<file path="src/rtl/neo_pkg.sv">
// Shared types and width helpers for the NEO spike detector.
package neo_pkg;

  typedef enum logic [1:0] {
    WARMUP     = 2'd0,
    ARMED      = 2'd1,
    REFRACTORY = 2'd2
  } fsm_t;

  // NEO output width for an N-bit raw sample.
  function automatic int neo_w(input int n);
    return 2 * n + 1;
  endfunction

  // Width that holds avg*K without truncation.
  function automatic int thr_w(input int nw, input int k);
    return nw + $clog2(k) + 1;
  endfunction

endpackage

</file>
<file path="src/rtl/neo_ema.sv">
// Clamped exponential moving average of the NEO stream; the first sample seeds avg.
module neo_ema
  import neo_pkg::*;
#(
  parameter int NW          = 33,
  parameter int ALPHA_SHIFT = 4
) (
  input  logic          clk,
  input  logic          reset,
  input  logic          en,
  input  logic [NW-1:0] x_raw,
  output logic [NW-1:0] x_clamp,
  output logic [NW-1:0] avg
);

  logic [NW-1:0]        avg_q, avg_d;
  logic                 loaded_q, loaded_d;
  logic signed [NW:0]   diff;
  logic signed [NW:0]   step;

  assign x_clamp = x_raw[NW-1] ? '0 : x_raw;
  assign avg     = avg_q;

  always_comb begin
    diff     = $signed({1'b0, x_clamp}) - $signed({1'b0, avg_q});
    step     = diff >>> ALPHA_SHIFT;
    avg_d    = avg_q;
    loaded_d = loaded_q;
    if (en) begin
      loaded_d = 1'b1;
      // Result always lies between avg and x, so the low NW bits are exact.
      avg_d    = loaded_q ? (avg_q + NW'(step)) : x_clamp;
    end
  end

  always_ff @(posedge clk or negedge reset) begin
    if (!reset) begin
      avg_q    <= '0;
      loaded_q <= 1'b0;
    end else begin
      avg_q    <= avg_d;
      loaded_q <= loaded_d;
    end
  end

endmodule

</file>
<file path="src/rtl/neo_spike_detector.sv">
// Adaptive-threshold spike detector on the NEO energy stream, with refractory window.
module neo_spike_detector
  import neo_pkg::*;
#(
  parameter int N           = 16,
  parameter int ALPHA_SHIFT = 4,
  parameter int K           = 8,
  parameter int REFR        = 4,
  parameter int CW          = 16,
  localparam int NW         = neo_w(N),
  localparam int TW         = thr_w(NW, K)
) (
  input  logic          clk,
  input  logic          reset,
  input  logic          neo_valid,
  input  logic [NW-1:0] neo_data,
  output logic          neo_ready,
  output logic          spike,
  output logic [31:0]   spike_index,
  output logic [NW-1:0] spike_amp,
  output logic [TW-1:0] threshold,
  output logic [CW-1:0] spike_count,
  output logic [1:0]    state_o
);

  localparam int            RW        = $clog2(REFR + 1);
  localparam logic [31:0]   WARM_LAST = 32'((1 << ALPHA_SHIFT) - 1);
  localparam logic [TW-1:0] K_T       = TW'(K);

  fsm_t          state_q, state_d;
  logic          ready_q;
  logic [31:0]   sample_cnt_q, sample_cnt_d;
  logic [RW-1:0] refr_q, refr_d;
  logic [CW-1:0] count_q, count_d;
  logic          spike_q, spike_d;
  logic [31:0]   idx_q, idx_d;
  logic [NW-1:0] amp_q, amp_d;

  logic          accept;
  logic          ema_en;
  logic          hit;
  logic [NW-1:0] x_clamp;
  logic [NW-1:0] avg;
  logic [TW-1:0] x_ext;

  neo_ema #(.NW(NW), .ALPHA_SHIFT(ALPHA_SHIFT)) u_ema (
    .clk     (clk),
    .reset   (reset),
    .en      (ema_en),
    .x_raw   (neo_data),
    .x_clamp (x_clamp),
    .avg     (avg)
  );

  assign accept    = neo_valid & ready_q;
  assign threshold = {{(TW-NW){1'b0}}, avg} * K_T;
  assign x_ext     = {{(TW-NW){1'b0}}, x_clamp};
  // Compared against the pre-update avg: the EMA only moves on this same edge.
  assign hit       = x_ext > threshold;

  always_comb begin
    state_d      = state_q;
    sample_cnt_d = sample_cnt_q;
    refr_d       = refr_q;
    count_d      = count_q;
    spike_d      = 1'b0;
    idx_d        = idx_q;
    amp_d        = amp_q;
    ema_en       = 1'b0;
    if (accept) begin
      sample_cnt_d = sample_cnt_q + 32'd1;
      case (state_q)
        WARMUP: begin
          ema_en = 1'b1;
          if (sample_cnt_q == WARM_LAST) state_d = ARMED;
        end
        ARMED: begin
          if (hit) begin
            spike_d = 1'b1;
            idx_d   = sample_cnt_q;
            amp_d   = x_clamp;
            if (count_q != '1) count_d = count_q + 1'b1;
            refr_d  = RW'(REFR);
            state_d = REFRACTORY;
          end else begin
            ema_en = 1'b1;
          end
        end
        REFRACTORY: begin
          refr_d = refr_q - 1'b1;
          if (refr_q == RW'(1)) state_d = ARMED;
        end
        default: state_d = WARMUP;
      endcase
    end
  end

  always_ff @(posedge clk or negedge reset) begin
    if (!reset) begin
      state_q      <= WARMUP;
      ready_q      <= 1'b0;
      sample_cnt_q <= '0;
      refr_q       <= '0;
      count_q      <= '0;
      spike_q      <= 1'b0;
      idx_q        <= '0;
      amp_q        <= '0;
    end else begin
      state_q      <= state_d;
      ready_q      <= 1'b1;
      sample_cnt_q <= sample_cnt_d;
      refr_q       <= refr_d;
      count_q      <= count_d;
      spike_q      <= spike_d;
      idx_q        <= idx_d;
      amp_q        <= amp_d;
    end
  end

  assign neo_ready   = ready_q;
  assign spike       = spike_q;
  assign spike_index = idx_q;
  assign spike_amp   = amp_q;
  assign spike_count = count_q;
  assign state_o     = state_q;

endmodule

</file>
<file path="config.mk">
export PLATFORM = asap7
export DESIGN_NAME = neo_spike_detector
export DESIGN_NICKNAME = d
export VERILOG_FILES = /design/src/rtl/neo_pkg.sv /design/src/rtl/neo_ema.sv /design/src/rtl/neo_spike_detector.sv
export SDC_FILE = /design/constraint.sdc
export NUM_CORES = 1
export LEC_CHECK = 0
export ABC_CLOCK_PERIOD_IN_PS = 1090
export BUFFER_PORTS_ARGS = -buffer_cell BUFx2_ASAP7_75t_R
export CORE_ASPECT_RATIO = 1.1
export CORE_MARGIN = 1.2
export CORE_UTILIZATION = 50
export CORNER = WC
export CTS_BUF_LIST = BUFx2_ASAP7_75t_R BUFx4_ASAP7_75t_R BUFx8_ASAP7_75t_R
export CTS_CLUSTER_DIAMETER = 25
export DETAILED_ROUTE_END_ITERATION = 10
export PLACE_DENSITY = 0.73
export SLEW_MARGIN = 10
export SYNTH_ARGS = -nofsm -noshare
export SYNTH_HDL_FRONTEND = slang
export SYNTH_HIERARCHICAL = 1
export SYNTH_MINIMUM_KEEP_SIZE = 0
export SYNTH_SLANG_ARGS = --single-unit
</file>
<file path="constraint.sdc">
# times in ps, capacitances in fF
create_clock -name clk -period 1090 [get_ports clk]
set_clock_uncertainty 5 [all_clocks]
set_input_delay 109 -clock clk [delete_from_list [all_inputs] [get_ports clk]]
set_output_delay 109 -clock clk [all_outputs]
set_load 2 [all_outputs]
</file>
# [Yosys cells after proc, flatten, opt, wreduce, memory -nomap -nowiden]
# Index checks and enable logic that the tools add are counted.
[totals] regBits=154 in_bits=36
[op_classes] n_addsub=5 magnitude_cmp=1 n_eq_ne=8 muxes=14 n_bitwise=1 n_reduce_logical=6
[ops] cell="$gt A33 B36 Y1" n=1
[ops] cell="$sub A33 B33 Y34" n=1
[ops] cell="$add A33 B33 Y33" n=1
[ops] cell="$mux W33" n=1
[ops] cell="$add A32 B1 Y32 const B" n=1
[ops] cell="$eq A32 B4 Y1 const B" n=1
[ops] cell="$mux W32" n=1
[ops] cell="$add A16 B1 Y16 const B" n=1
[ops] cell="$ne A16 B16 Y1 const B" n=1
[ops] cell="$reduce_and A4 Y1" n=2
[ops] cell="$mux W2" n=3
[ops] cell="$ne A2 B2 Y1 const B" n=3
[ops] cell="$pmux W2 S3" n=1
[ops] cell="$pmux W3 S2" n=1
[ops] cell="$reduce_and A3 Y1" n=2
[ops] cell="$mux W1" n=5
[ops] cell="$eq A3 B1 Y1 const B" n=1
[ops] cell="$mux W3" n=1
[ops] cell="$sub A3 B1 Y3 const B" n=1
[ops] cell="$eq A2 B1 Y1 const B" n=1
[ops] cell="$eq A2 B2 Y1 const B" n=1
[ops] cell="$logic_not A2 Y1" n=1
[ops] cell="$pmux W1 S2" n=1
[ops] cell="$reduce_bool A2 Y1" n=1
[ops] cell="$and A1 B1 Y1" n=1

# [Logic depth before layout (Yosys ltp)]
# Gate-level depths: netlist of the first run.
[logic_depth] ltp_word=5 ltp_mapped=22

# [Hierarchy]
# The synthesis of the first run kept the hierarchy.
[by_module_without_submodules] mod="neo_ema" n_inst=1 cells_per_inst=1439 area_per_inst_um2=161.182 seq_area_each_um2=12.889
[by_module_without_submodules] mod="neo_spike_detector" n_inst=1 cells_per_inst=644 area_per_inst_um2=94.362 seq_area_each_um2=45.490

# [Worst setup path before layout of the first run]
# Ideal clock, no wire load.
[synth_timing] path_type="input port to flip-flop" startpoint="in neo_data[32]" endpoint="reg u_ema.avg_q[29] (netlist: u_ema/avg[29])" setup_ps=35.3 t_arrival_ps=1105.8 required_time_ps=1049.7 slack_ps=-56.2 cell_stages=22 path_buffers=6 path_cell_list="BUFx6f -> INVx4 -> BUFx4f -> BUFx6f -> BUFx2 -> BUFx2 -> BUFx2 -> AND2x2 -> XNOR2x2 -> XNOR2x2 -> OR2x2 -> FAx1 -> FAx1 -> MAJx2 -> OA211x2 -> OR4x1 -> AO211x2 -> AO21x1 -> NAND2x1 -> AO221x1 -> AO21x1 -> AND3x1"
[synth_via] elab_chain_cells=5 word_cells_on_any_way=8
[synth_rtl] element="start: declaration" line="neo_spike_detector.sv:16" rtl="input logic [NW-1:0] neo_data,"
[synth_rtl] element="$mux W32 *" line="neo_ema.sv:21" rtl="assign x_clamp = x_raw[NW-1] ? '0 : x_raw;"
[synth_rtl] element="net x_clamp[4]" line="neo_spike_detector.sv:42" rtl="logic [NW-1:0] x_clamp;"
[synth_rtl] element="branches (longest 4 deep; another with $sub A33 B33 Y34)"
[synth_rtl] element="end signal: assignment" line="neo_ema.sv:41" rtl="avg_q <= avg_d;"
[synth_rtl] element="end: declaration" line="neo_ema.sv:16" rtl="logic [NW-1:0] avg_q, avg_d;"
# Mark *: on every way through the listed nets, which the timed path passes.
# A chain may end at the register's enable or synchronous reset.

# [Final worst setup path of the first run]
[layout_timing] startpoint="reg u_ema.avg_q[1] (netlist: u_ema/avg[1])" endpoint="reg u_ema.avg_q[29] (netlist: u_ema/avg[29])"
[layout_via] elab_chain_cells=4 word_cells_on_any_way=7
[layout_rtl] element="branches (longest 4 deep; another with $sub A33 B33 Y34)"
# Several ways; the timed one is not identified.

==> flow_summary.yaml, run 1 <==
outcome:
  status: "finished, final reports clean"
power_and_ir_drop:
  seq_power_share: 0.172
  p_clk_frac: 0.085
  pwr-share-comb: 0.743
  p_leak_nw: 2930
  p_per_area_nw_per_um2: 4540
  peakVddDrop_mv: 2.42
  internal_power_w: 0.000681
  p_sw_w: 0.000572
  swShare: 0.456
finish:
  stdcell_count: 2517
  antenna_cells: 0
  area_growth_syn_to_layout_pct: 8.30
  final_core_util: 0.548
  layout-drive-gt1-share: 0.383
  fin_nets: 2368
place:
  place_inst: 2485
  dp_hpwl_microns: 5350
  gp_congestion: 0.627
  port_buffers: 153
synthesis:
  ys_types: 49
  syn_avg_cell_area_sq_um: 0.123
  ys_seq_elements: 154
  synth_ff_type: "DFFASRHQNx1"
  synth_area_sq_um: 256
  yosys_warnings: 33
  yosysSeqAreaShare: 0.228
  synth-async-reset-ratio: 1.00
  synth_cells: 2083
clocking:
  cts_tree: "done"
  path_clk_slew_ps: 26
  cts_buffer_depth: 2
  numCtsBuffers: 17
  post_cts_resized: 0
  clock_latency_ps: 98
  cts_htree_levels: 4
  cts_setup_buffers: 0
  cts_sinks: 154
  clock-root-buffer: "BUFx8"
  holdBufCountCts: 0
floorplanning:
  dieArea_sq_um: 625
  die_h_microns: 26.1
  io_pins: 158
  initial_core_util: 0.506
  rows: 87
  core_sq_um: 505
  dieWidth_microns: 24.0
drt:
  firstDrtPassIters: 4
  wl_m2_microns: 2380
  route.detailed.drc: 0
  wl_microns: 6760
  vias: 21490
  viasPerCell: 8.54
  routedWlPerCell_microns: 2.68
  wl_m4_microns: 810
  wl_m3_microns: 3400
  first_iter_violations: 687
  ant_nets: 0
sta:
  tns_ps: 0
  slew_headroom: 0.247
  fin_crit_ps: 1057
  rsz0062_at_grt: "false"
  maxSlewViolCount: 0
  finalSetupViolations: 0
  worstMarginPinSlew_ps: 241
  period_share: 0.970
  hold_viol: 0
  holdWs_ps: 19.3
  max_freq_ghz: 0.946
critical_path:
  cp_top_family: "compound AO/OA/AOI/OAI gates"
  crit_path_start_kind: "register"
  cp_max_fo: 6
  arrival_ps: 1118
  cp_slowest_stage_delay_ps: 139
  crit_type: "reg -> reg"
  cpMaxStageDelayCell: "DFFASRHQNx1"
  crit_chain: "INVx1 -> AO221x1 -> AO31x2 -> AND2x2 -> XNOR2x2 -> OR2x2 -> FAx1 -> FAx1 -> MAJx2 -> OA211x2 -> OR4x1 -> AO211x2 -> AO21x1 -> NAND2x1 -> AO221x1 -> AO21x1 -> AND3x1"
  worstPathRequired_ps: 1150
  path_buf_inv: 1
  cp-end-kind: "register"
global_routing:
  grt_max_degree: 64
  grt_pass1_wl_microns: 10100
  gr-total-overflow: 0
  grt_use_total: 0.126
  grt_pass1_vias: 18820
hold_path:
  min_path_type: "in -> async"
job:
  maxCapViolations: 0
final cells by class:
| class | count | area, sq um |
|---|---|---|
| fillers | 2668 | 228 |
| multi-input cells | 1554 | 175 |
| flip-flops and latches | 154 | 58.4 |
| repair buffers | 223 | 16.8 |
| inverters | 220 | 9.87 |
| tie cells | 160 | 7.00 |
| well taps | 174 | 5.07 |
| clock buffers | 21 | 3.47 |
| clock inverters | 11 | 1.47 |
Yosys cell counts, drive strengths merged, types with 65 or more instances:
cell       instances  area share
INV              220       0.038
AO21             156       0.053
DFFASRHQN        154        0.23
BUF              151       0.049
AND2             147       0.050
XNOR2            134       0.084
NAND2            110       0.038
OR3               84       0.029
AND4              80       0.032
OA211             78       0.036
OR4               74       0.030
AOI21             73       0.033
OA21              69       0.028
NOR2              65       0.022
power by group through the flow:
stage | clock network, W | logic (W) | registers [W]
after floorplan | 0 | 0.000823 | 0.000190
after global placement | 0 | 0.000909 | 0.000217
final | 0.000107 | 0.000933 | 0.000216
after global routing | 0.000112 | 0.000963 | 0.000219
after CTS | 0.000107 | 0.000921 | 0.000215
after detailed placement | 0 | 0.000919 | 0.000217
cells in the final DEF (no fill, tap or decap), types with 12 or more instances in the layout:
cell / count
INVx1: 206
AND4x1: 80
XOR2x2: 41
DFFASRHQNx1: 154
INVx2: 13
AND3x1: 60
OA21x2: 69
AO33x2: 19
OR4x1: 74
OR3x1: 83
AOI21x1: 73
NOR3x1: 12
AND5x1: 22
NOR2x1: 65
XNOR2x2: 130
AO211x2: 13
NAND2x1: 110
BUFx8: 19
AO221x1: 22
BUFx2: 215
AND2x2: 147
OA211x2: 78
TIEHIx1: 155
AO21x1: 156
AO22x1: 18
OR2x2: 60
MAJx2: 31
OAI21x1: 51
OR5x1: 41
logic make-up (layout without fill, tap and decap cells):
kind of cell	Yosys count	count (layout)	synth area share
AO/OA/AOI/OAI	579	579	0.271
AND/OR/NAND/NOR	767	767	0.285
buffers and inverters	371	475	0.0871
other	4	160	0.000685
adder cells (fa/ha/maj)	33	33	0.0175
XOR/XNOR	175	175	0.110
flip-flops	154	154	0.228
final timing paths:
kind / startpoint / to / slack, ps / cells after the start
max: u_ema/avg[1]$_DFFE_PN0P_ / u_ema/avg[29]$_DFFE_PN0P_ / 33 / 17
min: reset / spike_count[8]$_DFFE_PN0P_ / 19 / 1
max reg2reg: u_ema/avg[1]$_DFFE_PN0P_ / u_ema/avg[29]$_DFFE_PN0P_ / 33 / 17
min reg2reg: sample_cnt_q[3]$_DFFE_PN0P_ / spike_index[3]$_DFFE_PN0P_ / 86 / 1
max in group asynchronous: reset / sample_cnt_q[7]$_DFFE_PN0P_ / 848 / 2
min in group clk: sample_cnt_q[3]$_DFFE_PN0P_ / spike_index[3]$_DFFE_PN0P_ / 86 / 1
routing by layer:
layer  vias up  share of wire  global-route usage
M1        7813              -                   -
M2       11837           0.35               0.289
M3        1700           0.50               0.264
M4         140           0.12              0.0307
M5           0          0.024              0.0246
M6           0              0                   0
M7           -              0                   0
sequential cells by signal, indices dropped and copies added (netlist names), 2 cells and up:
name / cells
u_ema/avg: 33
state_o: 2
sample_cnt_q: 32
refr_q: 3
spike_amp: 33
spike_count: 16
spike_index: 32
per-stage QoR:
step / instance area (sq um) / setup slack, ps / total power, W
floorplan: 263 / 2.82 / 0.00101
global placement: 272 / 46.7 / 0.00113
detailed placement: 272 / 40.2 / 0.00114
CTS: 277 / 40.7 / 0.00124
global route: 277 / 2.84 / 0.00129
finish: 277 / 32.7 / 0.00126
Note: power is estimated with default switching activity, not from simulation.
==> run 2, diff against run 1 <==
Settings changed: GPL_TIMING_DRIVEN set to 0.
==> run 2 against run 1 <==
Effect of this change:
- maximum frequency is 1.5% lower
- core utilization rose by 1.6 points
- sequential power fell by 11%
- register-to-register slack gained 6 ps
- die area is the same
- sequential share of layout area decreased by 0.59 points
==> flow_summary.yaml, run 2 (synthesis results as in run 1) <==
outcome:
  status: "finished, final reports clean"
drt:
  viasPerCell: 8.63
  ant_nets: 0
  first_iter_violations: 627
  firstDrtPassIters: 6
  routedWlPerCell_microns: 2.87
  wl_microns: 7450
  vias: 22366
  route.detailed.drc: 0
finish:
  layout-drive-gt1-share: 0.403
  fin_nets: 2443
  final_common_cell: "BUFx2"
  antenna_cells: 0
  area_growth_syn_to_layout_pct: 11.4
  final_cell_mix: "BUFx2 (246), INVx1 (207), AO21x1 (155), TIEHIx1 (155), DFFASRHQNx1 (154)"
floorplanning:
  initial_core_util: 0.506
  core_sq_um: 505
  dieWidth_microns: 24.0
  io_pins: 158
  dieArea_sq_um: 625
  rows: 87
  die_h_microns: 26.1
global_routing:
  grt_pass1_wl_microns: 11000
  grt_pass1_vias: 19737
  grt_use_total: 0.139
  grt_max_degree: 58
  gr-total-overflow: 0
power_and_ir_drop:
  p_clk_frac: 0.085
  pwr-share-comb: 0.764
  swShare: 0.457
  total_power_w: 0.00128
  seq_power_share: 0.151
  peakVddDrop_mv: 2.07
  internal_power_w: 0.000693
  p_leak_nw: 3100
  p_sw_w: 0.000587
  p_per_area_nw_per_um2: 4510
sta:
  period_share: 0.985
  fin_crit_ps: 1074
  tns_ps: 0
  maxSlewViolCount: 0
  finalSetupViolations: 0
  worstMarginPinSlew_ps: 172
  max_freq_ghz: 0.931
  hold_viol: 0
  slew_headroom: 0.463
  rsz0062_at_grt: "false"
critical_path:
  crit_chain: "BUFx6f -> INVx4 -> BUFx12f -> BUFx6f -> BUFx6f -> BUFx4f -> AND2x2 -> XNOR2x2 -> XNOR2x2 -> OR2x2 -> FAx1 -> FAx1 -> MAJx2 -> OA211x2 -> OR4x1 -> AO211x2 -> AO21x1 -> NAND2x1 -> AO221x1 -> AO21x1 -> AND3x1"
  cp_slowest_stage_delay_ps: 65
  cp-end-kind: "register"
  crit_path_start_kind: "input port"
  worstPathRequired_ps: 1153
  crit_top_cell: "BUFx6f"
  cpMaxStageDelayCell: "OR4x1"
  cp_max_fo: 19
  arrival_ps: 1137
  crit_type: "in -> reg"
clocking:
  clock-root-buffer: "BUFx8"
  cts_sinks: 154
  clock_latency_ps: 102
  numCtsBuffers: 17
  cts_buffer_depth: 2
  cts_tree: "done"
  path_clk_slew_ps: 26
  cts_htree_levels: 4
hold_path:
  min_path_type: "in -> async"
place:
  dp_hpwl_microns: 6010
  gp_congestion: 0.660
  port_buffers: 139
job:
  maxCapViolations: 0
[run 2: cell count changes in the layout (fill, tap and decap cells not counted), sizes merged]
cell	previous run	this run
BUF	244	317
CKINVDC	2	3
INV	229	230
[run 2: worst paths after layout]
check	from	endpoint	slack (ps)	depth (start not counted)
worst min register to register	sample_cnt_q[3]$_DFFE_PN0P_	spike_index[3]$_DFFE_PN0P_	84	1
worst min-delay path	reset	spike_count[6]$_DFFE_PN0P_	8	1
worst max register to register	u_ema/avg[1]$_DFFE_PN0P_	u_ema/avg[29]$_DFFE_PN0P_	38	17
min in group clk	sample_cnt_q[3]$_DFFE_PN0P_	spike_index[3]$_DFFE_PN0P_	84	1
max in group asynchronous	reset	u_ema/avg[4]$_DFFE_PN0P_	940	2
worst max-delay path	neo_data[32]	u_ema/avg[29]$_DFFE_PN0P_	16	21
[run 2: layout make-up]
class	count	area, sq um
fill	2687	220
multi-input combinational	1554	175
sequential	154	58.4
buffer	150	12.7
timing repair buffer	148	11.6
inverter	220	9.84
tie	160	7.00
tap	174	5.07
clock buffer	19	3.22
clock inverter	13	2.01
[run 2: what timing repair did]
action	in CTS	in global routing
hold buffers	0	0
setup buffers	4	3
resized for setup	7	3
pin swaps	4	3
gates cloned	0	0
setup endpoints to repair	32	19
[run 2: power groups by stage]
stage	logic, W	registers (W)	clock network [W]
floorplan	0.000823	0.000190	0
global placement	0.000946	0.000196	0
detailed placement	0.000957	0.000196	0
CTS	0.000962	0.000193	0.000110
global route	0.00101	0.000195	0.000114
finish	0.000981	0.000193	0.000109
[run 2: per-layer routing]
layer  wire (microns)  vias to the layer above  global-route usage  part of all wire
M7                  0                        -                   0                 0
M5                288                       14              0.0367             0.039
M3               3740                     1933               0.297              0.50
M4                944                      259              0.0414              0.13
M6                 11                        0                   0            0.0015
M1                  -                     7961                   -                 -
M2               2460                    12199               0.301              0.33
[run 2: worst max-delay path, delay by kind of cell]
kind	cells	cell delay, ps
buffers and inverters	6	247
AO/OA/AOI/OAI	5	238
AND/OR/NAND/NOR	5	230
adder cells (fa/ha/maj)	3	183
XOR/XNOR	2	105
[run 2: stage by stage]
step | util | hold slack, ps | setup slack (ps) | cell area, sq um | instances
after CTS | 0.563 | 2.09 | 6.70 | 284 | 2590
final | 0.564 | 7.85 | 16.4 | 285 | 2592
after detailed placement | 0.552 | 89.8 | -193 | 279 | 2554
after global placement | 0.550 | 87.6 | -184 | 278 | 2552
after floorplan | - | 75.8 | 2.82 | 263 | 2239
after global routing | 0.564 | 1.89 | 1.54 | 285 | 2592
==> run 3, diff against run 2 <==
--- a/config.mk
+++ b/config.mk
@@ -16,3 +16,2 @@
 export DETAILED_ROUTE_END_ITERATION = 10
-export GPL_TIMING_DRIVEN = 0
 export PLACE_DENSITY = 0.73
--- a/constraint.sdc
+++ b/constraint.sdc
@@ -5,2 +5,2 @@
 set_output_delay 109 -clock clk [all_outputs]
-set_load 2 [all_outputs]
+set_load 1 [all_outputs]
==> run 3 against run 2 <==
Effect of this change:
- setup slack improved by 21 ps
- core utilization is 1.5 points lower
- critical endpoint is now u_ema/avg[30]$_DFFE_PN0P_
- die area unchanged
- critical path type is now reg -> reg
- clock power hardly changed
- sequential share of layout area grew 0.56 points
- register-to-register slack about the same
- largest cell class unchanged
- maximum frequency is 2.0% higher
- critical path depth fell by 6
==> flow_summary.yaml, run 3 (synthesis results as in run 1) <==
critical_path:
  worstPathRequired_ps: 1178
  crit_top_cell: "AO21x1"
  crit_type: "reg -> reg"
  cp_top_family: "compound AO/OA/AOI/OAI gates"
  cp-end-kind: "register"
  reg2reg_from: "u_ema/avg[19]$_DFFE_PN0P_"
  crit_chain: "XNOR2x2 -> OR4x1 -> AO33x2 -> OR3x1 -> OR3x1 -> AO21x1 -> AO21x1 -> AOI21x1 -> BUFx2 -> OAI21x1 -> AND5x1 -> AO221x1 -> AO21x1 -> AND5x1 -> OR4x1"
  path_buf_inv: 1
  arrival_ps: 1140
  crit_path_start_kind: "register"
  worstReg2RegEnd: "u_ema/avg[30]$_DFFE_PN0P_"
  cp_slowest_stage_delay_ps: 148
  cp_max_fo: 10
  cpMaxStageDelayCell: "DFFASRHQNx1"
  r2r_cells: 15
  r2r_slack_ps: 38
sta:
  worstMarginPinSlew_ps: 234
  slew_headroom: 0.270
  period_share: 0.965
  tns_ps: 0
  maxSlewViolCount: 0
  finalSetupViolations: 0
  fin_crit_ps: 1052
  hold_viol: 0
  max_freq_ghz: 0.950
  rsz0062_at_grt: "false"
global_routing:
  gr-total-overflow: 0
  grt_pass1_wl_microns: 10100
  grt_pass1_vias: 18751
  grt_use_total: 0.124
  grt_max_degree: 70
place:
  gp_congestion: 0.639
  port_buffers: 153
  dp_hpwl_microns: 5330
  place_inst: 2486
finish:
  antenna_cells: 0
  area_growth_syn_to_layout_pct: 8.43
  final_cell_mix: "BUFx2 (212), INVx1 (206), AO21x1 (156)"
  layout-drive-gt1-share: 0.383
  final_core_util: 0.549
  stdcell_count: 2517
  final_common_cell: "BUFx2"
  fin_nets: 2369
drt:
  route.detailed.drc: 0
  ant_nets: 0
  routedWlPerCell_microns: 2.64
  firstDrtPassIters: 7
  wl_microns: 6650
  viasPerCell: 8.46
  vias: 21289
  first_iter_violations: 660
floorplanning:
  die_h_microns: 26.1
  dieArea_sq_um: 625
  core_sq_um: 505
  io_pins: 158
  initial_core_util: 0.506
  dieWidth_microns: 24.0
  rows: 87
clocking:
  holdBufCountCts: 0
  post_cts_resized: 0
  path_clk_slew_ps: 33
  numCtsBuffers: 17
  cts_tree: "done"
  cts_sinks: 154
  cts_htree_levels: 4
  cts_buffer_depth: 2
  clock_latency_ps: 104
  clock-root-buffer: "BUFx8"
  cts_setup_buffers: 0
power_and_ir_drop:
  p_leak_nw: 2940
  p_per_area_nw_per_um2: 4490
  peakVddDrop_mv: 1.86
hold_path:
  min_path_type: "in -> async"
job:
  maxCapViolations: 0
outcome:
  status: "finished, final reports clean"
-- run 3: cell types whose count changed in the layout (fill, tap and decap cells not counted), moves of 2 or more --
| cell | before | now |
|---|---|---|
| BUFx2 | 246 | 212 |
| BUFx24 | 2 | 0 |
| BUFx3 | 32 | 4 |
| BUFx4f | 4 | 0 |
| BUFx5 | 0 | 2 |
| BUFx6f | 13 | 6 |
| CKINVDCx5p33 | 0 | 3 |
| CKINVDCx6p67 | 3 | 0 |
| INVx3 | 3 | 1 |
| INVx5 | 1 | 3 |
| INVx6 | 4 | 2 |
-- run 3: worst max-delay path by stage --
stage | start | to | cells past startpoint
after global routing | u_ema/avg[4]$_DFFE_PN0P_ | u_ema/avg[30]$_DFFE_PN0P_ | 16
after global placement | neo_data[32] | u_ema/avg[30]$_DFFE_PN0P_ | 16
final | u_ema/avg[19]$_DFFE_PN0P_ | u_ema/avg[30]$_DFFE_PN0P_ | 15
after detailed placement | neo_data[32] | u_ema/avg[30]$_DFFE_PN0P_ | 16
after floorplan | neo_data[32] | u_ema/avg[29]$_DFFE_PN0P_ | 22
after CTS | u_ema/avg[1]$_DFFE_PN0P_ | u_ema/avg[29]$_DFFE_PN0P_ | 17
-- run 3: metal layers --
| metal | GRT usage | wire, microns |
|---|---|---|
| M4 | 0.0289 | 850 |
| M7 | 0 | 0 |
| M3 | 0.260 | 3350 |
| M2 | 0.289 | 2340 |
| M5 | 0.0202 | 116 |
| M6 | 0 | 2 |
-- run 3: final cells by class --
class                   count  area, sq um
well taps                 174         5.07
multi-input cells        1554          175
flip-flops and latches    154         58.4
repair buffers            224         16.9
clock buffers              18         3.15
fillers                  2682          228
inverters                 220         9.87
tie cells                 160         7.00
clock inverters            13         1.97
-- run 3: power by group --
group | leakage (nW) | switching [W] | internal [W]
combinational | 2470 | 0.000448 | 0.000468
sequential | 384 | 0.0000572 | 0.000161
clock | 82.4 | 0.0000563 | 0.0000497
total | 2940 | 0.000561 | 0.000679
-- run 3: metrics by stage --
stage	hold slack, ps	total power (W)	setup slack [ps]	area [sq um]
5_1_grt	7.34	0.00128	17.9	277
4_1_cts	15.6	0.00123	50.8	277
6_report	8.89	0.00124	37.6	277
2_1_floorplan	75.8	0.00100	0.483	263
3_3_place_gp	86.9	0.00112	46.0	272
3_5_place_dp	88.4	0.00113	33.9	272
-- run 3: worst register-to-register path, stage delays in order, from the launching register on --
cell and delay [ps]:
DFFASRHQNx1 148, XNOR2x2 84, OR4x1 70, AO33x2 74
OR3x1 61, OR3x1 73, AO21x1 74, AO21x1 62
AOI21x1 46, BUFx2 65, OAI21x1 39, AND5x1 52
AO221x1 44, AO21x1 46, AND5x1 45, OR4x1 55
